## config.mk

```make
export PLATFORM = ihp-sg13g2
export DESIGN_NAME = traffic_time_regfile
export DESIGN_NICKNAME = d
export VERILOG_FILES = /design/src/rtl/traffic_time_regfile.sv
export SDC_FILE = /design/constraint.sdc
export NUM_CORES = 1
export LEC_CHECK = 0
export ABC_CLOCK_PERIOD_IN_PS = 1300
export BUFFER_PORTS_ARGS = -buffer_cell sg13g2_buf_2
export CAP_MARGIN = 0
export CORE_AREA = 20 20 116 119
export CTS_CLUSTER_DIAMETER = 150
export DETAILED_ROUTE_END_ITERATION = 7
export DIE_AREA = 0 0 136 139
export GPL_TIMING_DRIVEN = 1
export PLACE_DENSITY = 0.7
export SYNTH_ARGS = -nofsm -noshare
export SYNTH_HDL_FRONTEND = slang
export SYNTH_SLANG_ARGS = --single-unit
```

## constraint.sdc

```tcl
create_clock -name clk -period 1.3 [get_ports clk]
set_input_delay 0.26 -clock clk [delete_from_list [all_inputs] [get_ports clk]]
set_output_delay 0.26 -clock clk [all_outputs]
set_load 0.03 [all_outputs]
```

## src/rtl/traffic_time_regfile.sv

```systemverilog
// Phase-duration register file: staged operator entry, range check, atomic commit to active times.
// Optional macro TIME_READBACK_EN adds a registered single-phase readback port (rd_idx / rd_time).
module traffic_time_regfile #(
  parameter int NUM_PHASES = 3,
  parameter int TIME_W     = 7,
  parameter int SHORT_IDX  = 1,
  parameter int MAX_LONG   = 99,
  parameter int MAX_SHORT  = 6,
  parameter int DEF_LONG   = 30,
  parameter int DEF_SHORT  = 3,
  localparam int IDX_W = $clog2(NUM_PHASES + 1),
  localparam int RD_W  = (NUM_PHASES > 1) ? $clog2(NUM_PHASES) : 1
) (
  input  logic                         clk,
  input  logic                         rst,
  input  logic                         set_mode,
  input  logic [TIME_W-1:0]            A,
  input  logic                         data_valid,
  output logic [NUM_PHASES*TIME_W-1:0] time_flat,
  output logic [NUM_PHASES-1:0]        alert_time,
  output logic [IDX_W-1:0]             entry_idx,
  output logic                         busy,
  output logic                         commit,
  output logic                         reject
`ifdef TIME_READBACK_EN
  ,
  input  logic [RD_W-1:0]              rd_idx,
  output logic [TIME_W-1:0]            rd_time
`endif
);

  typedef enum logic [1:0] {IDLE, ENTRY, CHECK, HOLD} state_t;

  state_t            state_q, state_d;
  logic [TIME_W-1:0] active_q [NUM_PHASES];
  logic [TIME_W-1:0] active_d [NUM_PHASES];
  logic [TIME_W-1:0] shadow_q [NUM_PHASES];
  logic [TIME_W-1:0] shadow_d [NUM_PHASES];
  logic [IDX_W-1:0]  entry_idx_q, entry_idx_d;
  logic              commit_q, commit_d;
  logic              reject_q, reject_d;

  function automatic logic [TIME_W-1:0] default_time(input int i);
    return (i == SHORT_IDX) ? TIME_W'(DEF_SHORT) : TIME_W'(DEF_LONG);
  endfunction

  function automatic logic is_invalid(input logic [TIME_W-1:0] v, input int i);
    logic [TIME_W-1:0] lim;
    lim = (i == SHORT_IDX) ? TIME_W'(MAX_SHORT) : TIME_W'(MAX_LONG);
    return (v == '0) || (v > lim);
  endfunction

  always_comb begin
    alert_time = '0;
    time_flat  = '0;
    for (int i = 0; i < NUM_PHASES; i++) begin
      alert_time[i]                  = is_invalid(shadow_q[i], i);
      time_flat[i*TIME_W +: TIME_W]  = active_q[i];
    end
  end

  assign entry_idx = entry_idx_q;
  assign busy      = (state_q != IDLE);
  assign commit    = commit_q;
  assign reject    = reject_q;

  always_comb begin
    state_d     = state_q;
    active_d    = active_q;
    shadow_d    = shadow_q;
    entry_idx_d = entry_idx_q;
    commit_d    = 1'b0;
    reject_d    = 1'b0;
    unique case (state_q)
      IDLE: begin
        if (set_mode) begin
          state_d     = ENTRY;
          entry_idx_d = '0;
          for (int i = 0; i < NUM_PHASES; i++) shadow_d[i] = '0;
        end
      end
      ENTRY: begin
        // Dropping set_mode aborts the session even if a strobe arrives on the same edge.
        if (!set_mode) begin
          state_d = IDLE;
        end else if (data_valid && (entry_idx_q < IDX_W'(NUM_PHASES))) begin
          for (int i = 0; i < NUM_PHASES; i++)
            if (entry_idx_q == IDX_W'(i)) shadow_d[i] = A;
          entry_idx_d = entry_idx_q + IDX_W'(1);
          if (entry_idx_q == IDX_W'(NUM_PHASES - 1)) state_d = CHECK;
        end
      end
      CHECK: begin
        state_d = HOLD;
        if (alert_time == '0) begin
          active_d = shadow_q;
          commit_d = 1'b1;
        end else begin
          reject_d = 1'b1;
        end
      end
      HOLD: begin
        if (!set_mode) state_d = IDLE;
      end
      default: state_d = IDLE;
    endcase
  end

  always_ff @(posedge clk) begin
    if (rst) begin
      state_q     <= IDLE;
      entry_idx_q <= '0;
      commit_q    <= 1'b0;
      reject_q    <= 1'b0;
      for (int i = 0; i < NUM_PHASES; i++) begin
        active_q[i] <= default_time(i);
        shadow_q[i] <= '0;
      end
    end else begin
      state_q     <= state_d;
      entry_idx_q <= entry_idx_d;
      commit_q    <= commit_d;
      reject_q    <= reject_d;
      active_q    <= active_d;
      shadow_q    <= shadow_d;
    end
  end

`ifdef TIME_READBACK_EN
  logic [TIME_W-1:0] rd_time_q, rd_time_d;

  // Out-of-range indices match no phase and read back as zero.
  always_comb begin
    rd_time_d = '0;
    for (int i = 0; i < NUM_PHASES; i++)
      if (rd_idx == RD_W'(i)) rd_time_d = active_q[i];
  end

  always_ff @(posedge clk) begin
    if (rst) rd_time_q <= '0;
    else     rd_time_q <= rd_time_d;
  end

  assign rd_time = rd_time_q;
`endif

endmodule

```

## ihp-sg13g2_excerpts/config.mk

```make
# Excerpt of ihp-sg13g2/config.mk
# The design's config.mk overrides what is set with ?=.
export DONT_USE_CELLS += \
sg13g2_lgcp_1 \
sg13g2_sighold \
sg13g2_slgcp_1 \
sg13g2_dfrbp_2
export IO_PLACER_V ?= Metal2
export IO_PLACER_H ?= Metal3
export CORE_MARGIN ?= 17.5
export PLACE_DENSITY ?= 0.65
export MIN_ROUTING_LAYER    ?= Metal2
export MAX_ROUTING_LAYER    ?= Metal5
```

## ihp-sg13g2_excerpts/tech.lef

```lef
# Excerpt of ihp-sg13g2/lef/sg13g2_tech.lef
LAYER Metal2
  TYPE ROUTING ;
  DIRECTION VERTICAL ;
  PITCH 0.48 ;
  WIDTH 0.20 ;
END Metal2
LAYER Metal3
  TYPE ROUTING ;
  DIRECTION HORIZONTAL ;
  PITCH 0.42 ;
  WIDTH 0.20 ;
END Metal3
LAYER Metal4
  TYPE ROUTING ;
  DIRECTION VERTICAL ;
  PITCH 0.48 ;
  WIDTH 0.20 ;
END Metal4
LAYER Metal5
  TYPE ROUTING ;
  DIRECTION HORIZONTAL ;
  PITCH 0.42 ;
  WIDTH 0.20 ;
END Metal5
# Excerpt of ihp-sg13g2/lef/sg13g2_stdcell.lef
SITE CoreSite
  CLASS CORE ;
  SIZE 0.48 BY 3.78 ;
END CoreSite
```

## ihp-sg13g2_excerpts/setRC.tcl

```tcl
# Excerpt of ihp-sg13g2/setRC.tcl
# Resistance in kohm and capacitance in pF, per um of wire. Final timing uses extracted values instead.
set_layer_rc -layer Metal2 -resistance 2.53519E-03 -capacitance 1.69121E-04
set_layer_rc -layer Metal3 -resistance 1.54329E-03 -capacitance 1.82832E-04
set_layer_rc -layer Metal4 -resistance 6.31424E-04 -capacitance 1.66454E-04
set_layer_rc -layer Metal5 -resistance 6.84051E-04 -capacitance 8.57431E-05
set_wire_rc -signal -resistance 2.07259E-03 -capacitance 1.73072E-04
set_wire_rc -clock -resistance 2.48603E-03 -capacitance 1.44812E-04
```

## ihp-sg13g2_excerpts/cells.lib

```liberty
/* Parts of the Liberty data used for synthesis and timing (excerpt, values as in the source). It
   holds, for a selection of cell families, the type with the most instances after synthesis of run
   1. It also covers part of the worst setup path after synthesis of run 1. Some of that path's arcs
   have their delay table, with only the index points near the path's slews and loads. Where several
   tables fit an arc's edges, the slowest sets its delay; tables that set no delay on this path are
   left out. The other tables are samples, cut to their first index points. Other cells, attributes
   and tables are omitted. */
/* ihp-sg13g2/lib/sg13g2_stdcell_typ_1p20V_25C.lib */
library (sg13g2_stdcell_typ_1p20V_25C) {
  delay_model : table_lookup;
  capacitive_load_unit (1,pf);
  leakage_power_unit : "1pW";
  time_unit : "1ns";
  voltage_unit : "1V";
  nom_temperature : 25;
  nom_voltage : 1.2;
  operating_conditions (sg13g2_stdcell_typ_1p20V_25C) {
    process : 1;
    temperature : 25;
    voltage : 1.2;
  }
  power_lut_template (POWER_7x7ds1) {
    variable_1 : input_transition_time;
    variable_2 : total_output_net_capacitance;
  }
  lu_table_template (TIMING_DELAY_7x7ds1) {
    variable_1 : input_net_transition;
    variable_2 : total_output_net_capacitance;
  }
  power_lut_template (passive_POWER_7x1ds1) {
    variable_1 : input_transition_time;
  }
  cell (sg13g2_a21oi_1) {
    area : 9.072;
    cell_leakage_power : 114.477;
    pin (Y) {
      direction : "output";
      function : "!((A1*A2)+B1)";
    }
    pin (A1) {
      direction : "input";
      capacitance : 0.00301392;
    }
    pin (A2) {
      direction : "input";
      capacitance : 0.00304949;
    }
    pin (B1) {
      direction : "input";
      capacitance : 0.00287829;
    }
  }
  cell (sg13g2_buf_8) {
    area : 23.5872;
    pin (X) {
      direction : "output";
      function : "A";
      timing () {
        related_pin : "A";
        timing_sense : positive_unate;
        timing_type : combinational;
        cell_rise (TIMING_DELAY_7x7ds1) {
          index_1 ("0.174, 0.3294, 0.6408");
          index_2 ("0.001, 0.1872");
          values ( \
            "0.118276, 0.194256", \
            "0.153844, 0.234287", \
            "0.202884, 0.292883" \
          );
        }
      }
    }
    pin (A) {
      direction : "input";
      capacitance : 0.00856578;
    }
  }
  cell (sg13g2_dfrbpq_1) {
    area : 48.9888;
    cell_leakage_power : 510.516;
    pin (Q) {
      direction : "output";
      function : "IQ";
      timing () {
        related_pin : "CLK";
        timing_sense : non_unate;
        timing_type : rising_edge;
        cell_fall (TIMING_DELAY_7x7ds1) {
          index_1 ("0.0186, 0.0966");
          index_2 ("0.001, 0.0234");
          values ( \
            "0.154285, 0.209118", \
            "0.191894, 0.246853" \
          );
        }
      }
    }
    pin (CLK) {
      direction : "input";
      capacitance : 0.00276968;
      internal_power () {
        rise_power (passive_POWER_7x1ds1) {
          index_1 ("0.0186, 0.0966, 0.174");
          values ( \
            "0.0110468, 0.0106605, 0.0106869" \
          );
        }
      }
    }
    pin (D) {
      direction : "input";
      capacitance : 0.00141962;
    }
    pin (RESET_B) {
      direction : "input";
      capacitance : 0.00508666;
    }
    ff (IQ,IQN) {
      clear : "RESET_B'";
      clocked_on : "CLK";
      next_state : "D";
    }
  }
  cell (sg13g2_mux2_1) {
    area : 18.144;
    cell_leakage_power : 246.339;
    pin (X) {
      direction : "output";
      function : "(!S*A0)+(S*A1)";
      timing () {
        related_pin : "S";
        timing_sense : negative_unate;
        timing_type : combinational;
        when : "(A0 * !A1)";
        cell_fall (TIMING_DELAY_7x7ds1) {
          index_1 ("0.0186, 0.0966");
          index_2 ("0.001, 0.0234, 0.039");
          values ( \
            "0.138607, 0.204684, 0.240811", \
            "0.171992, 0.237997, 0.274246" \
          );
        }
      }
      internal_power () {
        related_pin : "S";
        rise_power (POWER_7x7ds1) {
          index_1 ("0.0186, 0.0966");
          index_2 ("0.001, 0.0234, 0.039");
          values ( \
            "0.00907677, 0.00945737, 0.00948487", \
            "0.00898543, 0.00934673, 0.00940513" \
          );
        }
      }
    }
    pin (A0) {
      direction : "input";
      capacitance : 0.00278055;
    }
    pin (A1) {
      direction : "input";
      capacitance : 0.00288461;
    }
    pin (S) {
      direction : "input";
      capacitance : 0.00505031;
    }
  }
  cell (sg13g2_nand3_1) {
    area : 9.072;
    pin (Y) {
      direction : "output";
      function : "!(A*B*C)";
      timing () {
        related_pin : "A";
        timing_sense : negative_unate;
        timing_type : combinational;
        cell_fall (TIMING_DELAY_7x7ds1) {
          index_1 ("0.0186, 0.0966");
          index_2 ("0.0234, 0.039, 0.0648");
          values ( \
            "0.180243, 0.273306, 0.426913", \
            "0.217081, 0.310674, 0.464647" \
          );
        }
      }
    }
    pin (A) {
      direction : "input";
      capacitance : 0.00287977;
    }
    pin (B) {
      direction : "input";
      capacitance : 0.00300949;
    }
    pin (C) {
      direction : "input";
      capacitance : 0.00297917;
    }
  }
  cell (sg13g2_nor2b_1) {
    area : 9.072;
    cell_leakage_power : 130.258;
    pin (Y) {
      direction : "output";
      function : "!(A+!B_N)";
    }
    pin (A) {
      direction : "input";
      capacitance : 0.00292348;
    }
    pin (B_N) {
      direction : "input";
      capacitance : 0.00226593;
    }
  }
  cell (sg13g2_nor4_2) {
    area : 21.7728;
    pin (Y) {
      direction : "output";
      function : "!(A+B+C+D)";
      timing () {
        related_pin : "C";
        timing_sense : negative_unate;
        timing_type : combinational;
        cell_rise (TIMING_DELAY_7x7ds1) {
          index_1 ("0.3294, 0.6408, 1.263");
          index_2 ("0.001, 0.0468");
          values ( \
            "0.153907, 0.466131", \
            "0.184139, 0.555214", \
            "0.230443, 0.693614" \
          );
        }
      }
    }
    pin (A) {
      direction : "input";
      capacitance : 0.00575888;
    }
    pin (B) {
      direction : "input";
      capacitance : 0.00571716;
    }
    pin (C) {
      direction : "input";
      capacitance : 0.00567206;
    }
    pin (D) {
      direction : "input";
      capacitance : 0.00553397;
    }
  }
  cell (sg13g2_or2_1) {
    area : 9.072;
    cell_leakage_power : 114.895;
    pin (X) {
      direction : "output";
      function : "(A+B)";
    }
    pin (A) {
      direction : "input";
      capacitance : 0.00246875;
    }
    pin (B) {
      direction : "input";
      capacitance : 0.00229712;
    }
  }
}
```

== Word-level counts from Yosys, hierarchy flattened ==
Cells that the tools add are included.
Word-level totals
  bits in registers: 48
  input port bits: 11
  output and inout bits: 29
  word-level logic and storage cells: 68
Cells by class
  add/sub/neg operators: 1
  order comparisons: 4
  equal/unequal tests: 14
  muxes and demuxes: 19
  bitwise logic cells: 1
  reductions and logical operators: 19
Operators with widths (count)
  $mux W21: 3
  $pmux W21 S2: 1
  $logic_not A7 Y1: 3
  $mux W7: 3
  $mux W2: 8
  $reduce_and A5 Y1: 3
  $gt A7 B7 Y1 const B: 2
  $ne A2 B2 Y1 const B: 7
  $pmux W2 S4: 1
  $reduce_and A4 Y1: 2
  $gt A7 B3 Y1 const B: 1
  $eq A2 B2 Y1 const B: 3
  $ne A3 B3 Y1 const B: 2
  $eq A2 B1 Y1 const B: 2
  $logic_not A2 Y1: 2
  $pmux W2 S2: 1
  $reduce_bool A2 Y1: 2
  $logic_not A3 Y1: 1
  $logic_or A1 B1 Y1: 3
  $add A2 B1 Y2 const B: 1
  $lt A2 B2 Y1 const B: 1
  $mux W1: 2
  $reduce_and A2 Y1: 1
  $reduce_or A2 Y1: 1
  other kinds (2): 2

== Logic depth before layout (Yosys ltp) ==
Gate-level depths: netlist of run 1.
  depth in word-level cells: 5
  mapped depth: 5

== Worst setup path after synthesis of run 1 ==
Ideal clock, no wire load.
  kind: register to register
  from: register shadow_q[13] in the netlist's numbering
  to: register active_q (netlist bit time_flat[0])
  library setup time: 0.122 ns
  arrival: 1.212 ns
  setup slack: -0.034 ns
  cell stages (with the launch flop): 6
  path buffers: 1
  clock period less this slack: 1.334 ns
  cell sequence: dfrbpq_1 nor4_2 nand3_1 nor4_2 buf_8 mux2_1
Between the ends
  longest elaborated chain between the ends: 4
  elaborated cells on any way between the ends: 5
RTL lines
  start, declared: RTL line 37  | logic [TIME_W-1:0] shadow_q [NUM_PHASES];
  start signal, assigned: RTL line 125  | shadow_q <= shadow_d;
  $gt A7 B3 Y1 or $logic_not A7 Y1 (tied branches): RTL line 50  | return (v == '0) || (v > lim);
  $logic_or A1 B1 Y1 *: RTL line 50
  net alert_time[1]: RTL line 20  | output logic [NUM_PHASES-1:0] alert_time,
  $logic_not A3 Y1 *: RTL line 95  | if (alert_time == '0) begin
  $reduce_and A2 Y1 (no line) *
  end signal, assigned by index: RTL line 116  | active_q[i] <= default_time(i);
  end signal, assigned: RTL line 124  | active_q <= active_d;
  end, declared: RTL line 35  | logic [TIME_W-1:0] active_q [NUM_PHASES];
The timed path passes the listed nets; every way through them passes the cells marked *.
A chain may end at the register's enable or synchronous reset.

== Final worst setup path of run 1 ==
  from: register shadow_q[5] in the netlist's numbering
  to: output alert_time[2]
Between the ends
  longest elaborated chain between the ends: 2
  elaborated cells on any way between the ends: 3
RTL lines (RTL line)
  $gt A7 B7 Y1 or $logic_not A7 Y1 (tied branches): 50
  $logic_or A1 B1 Y1 *: 50
  end, declared: 20
Mark *: on every way between the ends. The rest lies on a longest branch, timed or not.

== The excerpt's cells in the synthesized netlist of run 1 ==
Instances and area
  dfrbpq_1: count 48, area 2351.5 µm²
  a21oi_1: count 26, area 235.9 µm²
  or2_1: count 22, area 199.6 µm²
  mux2_1: count 18, area 326.6 µm²
  nor2b_1: count 18, area 163.3 µm²
  nand3_1: count 16, area 145.2 µm²
  buf_8: count 2, area 47.2 µm²
  nor4_2: count 2, area 43.5 µm²
  types not in the excerpt (15): count 79, area 682.2 µm²
  all cells: count 231, area 4194.9 µm²

== Cell delays on the worst setup path before layout of run 1 ==
Ideal clock, no wire load.
Start of the path
  kind: register to register
  launch clock arrival: 0.0000 ns
Arc by arc
  dfrbpq_1: timing arc CLK to Q, edge in and out rise to fall, input slew 0.0000 ns, load capacitance 0.0087 pF, cell delay 0.1641 ns, arrival at the output 0.1641 ns
  nor4_2: timing arc A to Y, edge in and out fall to rise, input slew 0.0365 ns, load capacitance 0.0029 pF, cell delay 0.1285 ns, arrival at the output 0.2926 ns
  nand3_1: timing arc A to Y, edge in and out rise to fall, input slew 0.0889 ns, load capacitance 0.0385 pF, cell delay 0.3038 ns, arrival at the output 0.5964 ns
  nor4_2: timing arc C to Y, edge in and out fall to rise, input slew 0.3304 ns, load capacitance 0.0225 pF, cell delay 0.3007 ns, arrival at the output 0.8971 ns
  buf_8: timing arc A to X, edge in and out rise to rise, input slew 0.2729 ns, load capacitance 0.0510 pF, cell delay 0.1620 ns, arrival at the output 1.0592 ns
  mux2_1: timing arc S to X, edge in and out rise to fall, input slew 0.0489 ns, load capacitance 0.0014 pF, cell delay 0.1528 ns, arrival at the output 1.2120 ns
End of the path
  arrival: 1.2120 ns
  required time: 1.1782 ns
  setup slack: -0.0338 ns

==> results of run 1 <==
-- kinds of logic (layout without fill, tap and decap cells) --
group / Yosys count / in the layout / synth area share
mux: 19 / 19 / 0.0826
other cells: 1 / 48 / 0.00173
flops: 48 / 48 / 0.561
buf+inv: 21 / 78 / 0.0415
compound gates: 36 / 36 / 0.0804
simple gates: 106 / 106 / 0.233
-- path summary, 6_finish.rpt --
check | endpoint | slack [ps] | cells past startpoint
setup reg to reg | time_flat[13] | 130 | 6
hold reg to reg | time_flat[11] | 270 | 2
hold / removal | shadow_q[2] | 220 | 3
setup / recovery | alert_time[2] | 80 | 4
-- layout make-up --
type / count / area, µm²
clock buffer: 9 / 131
timing repair buffer: 63 / 539
inverter: 6 / 32.7
sequential: 48 / 2350
multi-input combinational: 161 / 1690
fill: 530 / 3940
tie: 48 / 348
-- synthesized netlist by cell type --
cell type,number
mux2_2,1
buf_1,13
nor4_1,2
dfrbpq_1,48
a21o_1,3
or2_1,22
nand2_1,15
nand4_1,7
mux2_1,18
nor2b_1,18
nand3b_1,2
a21oi_1,26
or3_1,1
nand3_1,16
buf_8,2
nor2_1,5
nor4_2,2
o21ai_1,7
tiehi,1
and2_1,4
nand2b_1,1
nor3_1,11
inv_1,6
-- state kept, by name, summed over array words and instances, names as in the netlist --
name and count:
time_flat 21, entry_idx 2, reject 1, state_q 2, shadow_q 21, commit 1
-- per-layer routing --
layer	vias up	wire, µm	GRT usage
Metal5	-	0	0
Metal4	0	109	0.000972
Metal3	23	3240	0.0878
Metal2	762	3870	0.131
Metal1	990	-	-
-- power groups by stage --
stage	registers (mW)	clock network [mW]	logic (mW)
floorplan	2.00	0	0.103
global placement	2.00	0	0.157
detailed placement	2.00	0	0.159
CTS	1.98	0.578	0.159
global route	1.98	0.623	0.183
finish	1.98	0.555	0.164
-- metrics by stage --
step,worst slack [ps],cells,cell area [µm²],util
floorplan,-20.9,278,4540,-
global placement,72.5,326,4920,0.546
detailed placement,26.3,326,4920,0.546
CTS,16.1,335,5050,0.560
global route,4.42,335,5090,0.564
finish,78.9,335,5090,0.564
-- placed cells by master (no fill, tap or decap), types with 2 or more instances in the layout --
| cell | n |
|---|---|
| inv_1 | 6 |
| o21ai_1 | 7 |
| nor4_2 | 3 |
| nand2_1 | 15 |
| buf_2 | 41 |
| tiehi | 48 |
| or2_1 | 22 |
| buf_1 | 21 |
| nand3b_1 | 2 |
| nor2_1 | 5 |
| nand3_1 | 16 |
| nand4_1 | 7 |
| buf_4 | 10 |
| a21o_1 | 3 |
| and2_1 | 4 |
| nor3_2 | 2 |
| nor2b_1 | 18 |
| nor3_1 | 9 |
| a21oi_1 | 26 |
| mux2_1 | 18 |
| dfrbpq_1 | 48 |
-- worst register-to-register path: cells and delay by family, from the launching register on --
kind                   cells  stage delay [ps]
DFF                        1              210
buffers and inverters      2              330
muxes                      1              200
and+or+nand+nor            3              330
-- what timing repair did --
item	in CTS	in global routing
hold buffers	0	0
endpoints found under the setup margin	0	12
gates resized for setup	0	6
==> results.ini, run 1 <==
[status]
status=complete, no violations

[setup_path]
arrival_ps=960
cpPeakStageDelay_ps=200
required_ps=1040
worstReg2RegStart=shadow_q[17]
slowest_stage=dfrbpq_1
crit_chain=nor4_1, mux2_1, buf_1, buf_2
path_max_fanout=4
crit_type=flop to output port
cp_top_family=buffers and inverters
crit_start=shadow_q[5]
startpoint_type=flop
endpoint_kind=output port
cp_num_buf_inv=2

[power]
switchingPower_mw=0.417
seqPwrFrac=0.734
power_mw=2.70
pwr-share-clk=0.206
power_leakage_nw=260
swShare=0.155
p_comb_frac=0.061
irDropWorstVdd_mv=5.03
p_per_area_mw_per_mm2=530
intPower_mw=2.28

[drt]
ant_nets=0
dr.pass1.iters=4
routedWlPerCell_um=21.5
drc_errors=0
drt-initial-drc-count=104
drt_wl_total_mm=7.22
vias=1775
vias_per_cell=5.30

[grt]
grt_max_degree=9
first_global_vias=1836
grt_use_total=0.0539
grt_pass1_wl_mm=11.3
grt_overflow=0
grt_antenna_before_repair=0

[synthesis]
yosysTopAreaCell=dfrbpq_1
yosys.area.top_type_share=0.561
synth.area.top_cells=dfrbpq_1 56%, mux2_1 7.8%, a21oi_1 5.6%, or2_1 4.8%, nor2b_1 3.9%
ys_types=23
postSynthAreaPerCell_um2=18.2
syn_area_mm2=0.00419
synth_seq_cells=48
ys_seq_area_frac=0.561
synth_warnings=1
syn-instance-count=231

[clock_network]
post_cts.repair.setup_buffers=0
htree_levels=3
path_clk_slew_ps=50
root_buffer=buf_4
cts.sinks=48
numCtsBuffers=9
clockBufferDepth=2
cts_tree=built
clkLatencyLatePin_ps=230

[sta]
setup_viol=0
relSlewSlack=0.876
slew_viol_final=0
fmax_mhz=819
fin_setup_tns_ps=0
post-route-min-period_ps=1220
rsz0062_at_grt=false
timing.final.crit_share=0.939
hold_viol_final=0
fin_worst_skew_ps=6.42
holdWs_ps=221
worst_pin_slew_ps=310
drv_fanout=0

[cells_and_area]
diodes=0
layout-drive-gt1-share=0.170
syn_to_final_growth_pct=21.3
nets=348

[floorplan]
core_area_mm2=0.00903
ios=40
die_width_um=136
die_area_mm2=0.0189
tap_cells=0
fp.dieH_um=139
initial_core_util=0.465
num_rows=25

[place]
hpwl_mm=5.91
gp_congestion=0.531
portBuffers=39

[run]
cap_violations=0

[min_path]
hold_path.class=input port to flop
worstHoldStart=A[2]

Note: power is estimated with default switching activity, not from simulation.
==> run 2, diff against run 1 <==
--- a/config.mk
+++ b/config.mk
@@ -6,7 +6,7 @@
 export NUM_CORES = 1
 export LEC_CHECK = 0
 export ABC_CLOCK_PERIOD_IN_PS = 1300
-export BUFFER_PORTS_ARGS = -buffer_cell sg13g2_buf_2
+export BUFFER_PORTS_ARGS = -buffer_cell sg13g2_buf_4
 export CAP_MARGIN = 0
 export CORE_AREA = 20 20 116 119
 export CTS_CLUSTER_DIAMETER = 150
==> run 2 against run 1 <==
  * Total power up 0.71%
  * Largest power group unchanged
  * Final area is 3.8% higher
  * Fmax up 0.39%
  * Highest routed layer unchanged
  * Critical path depth stayed put
  * Setup slack improved by 4.7 ps
  * Global-route usage increased by 0.14 points
  * Sequential cell count stayed put
  * Via count is 1.6% lower
  * Sequential share of layout area down 1.7 points
  * First-iteration DRC count down 24%
  * Sequential power barely moved
  * Die area did not move
==> results.ini, run 2 (synthesized netlist as in run 1, its figures left out) <==
[sta]
drv_fanout=0  ; unchanged
fin_worst_skew_ps=6.13  ; -0.294 ps
relSlewSlack=0.877  ; about the same
hold_viol_final=0  ; unchanged
post-route-min-period_ps=1220  ; -4.73 ps
slew_viol_final=0  ; unchanged
worst_pin_slew_ps=309  ; -1.82 ps
timing.final.crit_share=0.936  ; -0.00363
fin_setup_tns_ps=0  ; unchanged
fmax_mhz=822  ; +0.39%
setup_viol=0  ; unchanged
rsz0062_at_grt=false

[power]
irDropWorstVdd_mv=4.53  ; -10%
p_per_area_mw_per_mm2=515  ; -3.0%
seqPwrFrac=0.728  ; -0.006
power_leakage_nw=258  ; -1.1%
p_comb_frac=0.063  ; +0.002
intPower_mw=2.29  ; +0.41%
swShare=0.157  ; +0.00256
switchingPower_mw=0.427  ; +2.4%
pwr-share-clk=0.208  ; +0.002

[cells_and_area]
fill_cells=507  ; -4.3%
syn_to_final_growth_pct=25.9
utilization=0.585  ; +0.0213
nets=345  ; -0.86%
fin_cells=332  ; -0.90%
layout_common_cells=48 x buf_4, 48 x dfrbpq_1, 48 x tiehi, 26 x a21oi_1, 22 x or2_1
diodes=0  ; unchanged
layout-drive-gt1-share=0.178  ; +0.00756

[clock_network]
cts.sinks=48  ; unchanged
cts_tree=built
path_clk_slew_ps=50  ; about the same
numCtsBuffers=9  ; unchanged
clockBufferDepth=2  ; unchanged
post_cts.repair.setup_buffers=0  ; unchanged
cts_hold_buffers=0  ; unchanged
htree_levels=3  ; unchanged
root_buffer=buf_4
clkLatencyLatePin_ps=230  ; about the same
cts_resized=0  ; unchanged

[min_path]
hold_path.class=input port to flop
worstHoldStart=A[3]

[place]
portBuffers=39  ; unchanged
dp_cells=323  ; -0.92%
gp_congestion=0.534  ; +0.68%
hpwl_mm=5.82  ; -1.6%

[floorplan]
ios=40  ; unchanged
fp.dieH_um=139  ; unchanged
initial_core_util=0.465  ; unchanged
die_area_mm2=0.0189  ; unchanged
tap_cells=0  ; unchanged
core_area_mm2=0.00903  ; unchanged
die_width_um=136  ; unchanged
num_rows=25  ; unchanged

[drt]
vias_per_cell=5.26  ; -0.74%
drt-initial-drc-count=79  ; -24%
vias=1746  ; -1.6%
dr.pass1.iters=4  ; unchanged
routedWlPerCell_um=21.7  ; +0.69%
drt_wl_total_mm=7.20  ; -0.21%
ant_nets=0  ; unchanged
drc_errors=0  ; unchanged

[setup_path]
required_ps=1040  ; about the same
arrival_ps=960  ; about the same
path_max_fanout=4  ; unchanged
endpoint_kind=output port
worstReg2RegStart=shadow_q[2]
startpoint_type=flop
crit_type=flop to output port
crit_start=shadow_q[20]

[grt]
first_global_vias=1909  ; +4.0%
grt_max_degree=9  ; unchanged
grt_use_total=0.0553  ; +0.00140
grt_overflow=0  ; unchanged
grt_antenna_before_repair=0  ; unchanged
grt_pass1_wl_mm=11.5  ; +2.1%

[run]
cap_violations=0  ; unchanged

[status]
status=complete, no violations

## run 2: final cells by class
cell class              count  area (µm²)  share of cell area
multi-input cells         161        1690               0.320
inverters                   6        32.7             0.00618
clock buffers               9         131              0.0247
tie cells                  48         348              0.0660
repair buffers             60         728               0.138
flip-flops and latches     48        2350               0.445
## run 2: per-stage QoR
stage	hold WS, ps	power (mW)	setup WS [ps]	instance area (µm²)
after global routing	196	2.81	2.97	5280
final	209	2.72	83.6	5280
after floorplan	286	2.11	-20.9	4540
after detailed placement	267	2.17	21.4	5120
after global placement	269	2.17	67.2	5120
after CTS	206	2.74	13.6	5250
## run 2: worst max-delay path, cell delays in order (launching register included)
cell      delay (ps)
dfrbpq_1         210
nor4_2           150
mux2_1           150
buf_2            110
buf_4            110
## run 2: final timing paths
check,end,slack (ps),depth (start not counted)
max,alert_time[0],80,4
min,shadow_q[3],210,3
max reg2reg,time_flat[13],100,6
min reg2reg,time_flat[11],280,2
## run 2: layer usage
layer   global-route usage  share of wire  routed length (µm)  vias up
Metal1                   -              -                   -      985
Metal2               0.130           0.53                3810      743
Metal3              0.0926           0.46                3280       18
Metal5                   0              0                   0        -
Metal4             0.00219          0.015                 107        0
## run 2: power by group through the flow
stage | logic (mW) | registers, mW | clock network, mW
after floorplan | 0.103 | 2.00 | 0
after global placement | 0.167 | 2.00 | 0
after detailed placement | 0.169 | 2.00 | 0
after CTS | 0.169 | 1.98 | 0.589
after global routing | 0.193 | 1.98 | 0.642
final | 0.172 | 1.98 | 0.566
==> run 3, diff against run 2 <==
--- a/config.mk
+++ b/config.mk
@@ -14,6 +14,7 @@
 export DIE_AREA = 0 0 136 139
 export GPL_TIMING_DRIVEN = 1
 export PLACE_DENSITY = 0.7
+export REMOVE_ABC_BUFFERS = 1
 export SYNTH_ARGS = -nofsm -noshare
 export SYNTH_HDL_FRONTEND = slang
 export SYNTH_SLANG_ARGS = --single-unit
==> run 3 against run 2 <==
  * Final cell count up 1.5%
  * Critical endpoint unchanged
  * Non-clock buffer count up 5
  * Largest cell class unchanged
  * Combinational power up 2%
  * Global-route usage up 0.059 points
==> results.ini, run 3 (synthesized netlist as in run 1, its figures left out) <==
[grt]
grt_use_total=0.0559  ; +0.000594
first_global_vias=1895  ; -0.73%
grt_overflow=0  ; unchanged
grt_max_degree=9  ; unchanged
grt_pass1_wl_mm=11.6  ; +1.4%
grt_antenna_before_repair=0  ; unchanged

[drt]
vias_per_cell=5.36  ; +1.9%
ant_nets=0  ; unchanged
dr.pass1.iters=4  ; unchanged
routedWlPerCell_um=21.6  ; -0.39%
vias=1806  ; +3.4%
drc_errors=0  ; unchanged
drt_wl_total_mm=7.28  ; +1.1%
drt-initial-drc-count=104  ; +32%

[run]
cap_violations=0  ; unchanged

[min_path]
hold_end=shadow_q[13]
hold_path.class=input port to flop
worstHoldStart=A[6]
hold_depth=3  ; unchanged

[sta]
timing.final.crit_share=0.939  ; +0.00309
hold_viol_final=0  ; unchanged
post-route-min-period_ps=1220  ; +4.01 ps
setup_viol=0  ; unchanged
relSlewSlack=0.870  ; -0.00707
slew_viol_final=0  ; unchanged
drv_fanout=0  ; unchanged
fmax_mhz=819  ; -0.33%
rsz0062_at_grt=true
fin_worst_skew_ps=5.97  ; -0.154 ps
fin_setup_tns_ps=0  ; unchanged
worst_pin_slew_ps=326  ; +17.7 ps

[clock_network]
root_buffer=buf_4
clockBufferDepth=2  ; unchanged
numCtsBuffers=9  ; unchanged
htree_levels=3  ; unchanged
cts.sinks=48  ; unchanged
clkLatencyLatePin_ps=230  ; about the same
cts_tree=built
path_clk_slew_ps=50  ; about the same

[setup_path]
worstReg2RegStart=shadow_q[12]
r2r_slack_ps=80  ; -20 ps
crit_chain=nor4_2, mux2_1, buf_1, buf_4
crit_type=flop to output port
arrival_ps=960  ; about the same
startpoint_type=flop
endpoint_kind=output port
path_max_fanout=4  ; unchanged
slowest_stage=dfrbpq_1
r2r-end=time_flat[6]
cpPeakStageDelay_ps=220  ; about the same
cp_num_buf_inv=2  ; unchanged
reg2reg_depth=7  ; +1
cp_top_family=flip-flops
required_ps=1040  ; about the same

[place]
post_dp_cell_area_mm2=0.00519  ; +1.4%
portBuffers=39  ; unchanged
hpwl_mm=5.88  ; +1.1%
gp_congestion=0.512  ; -4.2%

[floorplan]
core_area_mm2=0.00903  ; unchanged
fp.dieH_um=139  ; unchanged
die_width_um=136  ; unchanged
die_area_mm2=0.0189  ; unchanged
tap_cells=0  ; unchanged
initial_core_util=0.465  ; unchanged
ios=40  ; unchanged
num_rows=25  ; unchanged

[cells_and_area]
layout_common_cells=48 x buf_4, 48 x dfrbpq_1, 48 x tiehi, 26 x a21oi_1, 23 x buf_1
syn_to_final_growth_pct=27.7
diodes=0  ; unchanged
final_area_mm2=0.00536  ; +1.4%
layout-drive-gt1-share=0.169  ; -0.00857
nets=350  ; +1.4%
utilization=0.594  ; +0.00844

[status]
status=complete, no violations

[power]
power_leakage_nw=257  ; -0.22%
power_mw=2.71  ; -0.29%
irDropWorstVdd_mv=4.24  ; -6.4%
p_per_area_mw_per_mm2=506  ; -1.7%

==> run 3: changes by cell type in the layout (fill, tap and decap cells not counted), sizes merged <==
cell  before  now
buf       69   74
==> run 3: worst max-delay path by stage <==
stage | slack [ps] | depth (start not counted) | endpoint | from
global route | -7 | 7 | time_flat[6] | shadow_q[12]
detailed placement | 90 | 6 | time_flat[6] | shadow_q[2]
finish | 80 | 4 | alert_time[0] | shadow_q[20]
floorplan | -510 | 4 | time_flat[6] | shadow_q[13]
CTS | 40 | 4 | alert_time[0] | shadow_q[20]
global placement | 120 | 6 | time_flat[6] | shadow_q[16]
==> run 3: stage by stage <==
stage / std cells / hold WS, ps / setup WS [ps]
2_1_floorplan: 263 / 279 / -513
3_3_place_gp: 327 / 269 / 116
3_5_place_dp: 327 / 269 / 87.2
4_1_cts: 336 / 203 / 41.4
5_1_grt: 337 / 200 / -7.02
6_report: 337 / 211 / 79.6
==> run 3: repair_timing <==
item / CTS / global route
hold buffers: 0 / 0
endpoints found under the setup margin: 0 / 3
resized for setup: 0 / 3
setup buffers: 0 / 1
==> run 3: report_power, final <==
group / total (mW) / internal [mW] / switching (mW)
Sequential: 1.98 / 1.97 / 0.0112
Combinational: 0.176 / 0.0682 / 0.107
Clock: 0.554 / 0.254 / 0.300
Total: 2.71 / 2.29 / 0.418
==> run 3: per-layer routing <==
layer | global-route usage | share of wire | wire length (µm)
Metal3 | 0.0880 | 0.45 | 3260
Metal2 | 0.141 | 0.54 | 3950
Metal5 | 0 | 0 | 0
Metal4 | 0 | 0.011 | 81
==> run 3: worst min-delay path, delay by kind of cell <==
kind,cells,cell delay (ps)
simple gates,1,40
compound gates,1,50
buf+inv,1,60
==> run 3: area by class of cell <==
class | instances | area, µm²
Clock buffer | 9 | 131
Fill cell | 487 | 3670
Inverter | 6 | 32.7
Multi-Input combinational cell | 161 | 1690
Sequential cell | 48 | 2350
Tie cell | 48 | 348
Timing Repair Buffer | 65 | 804
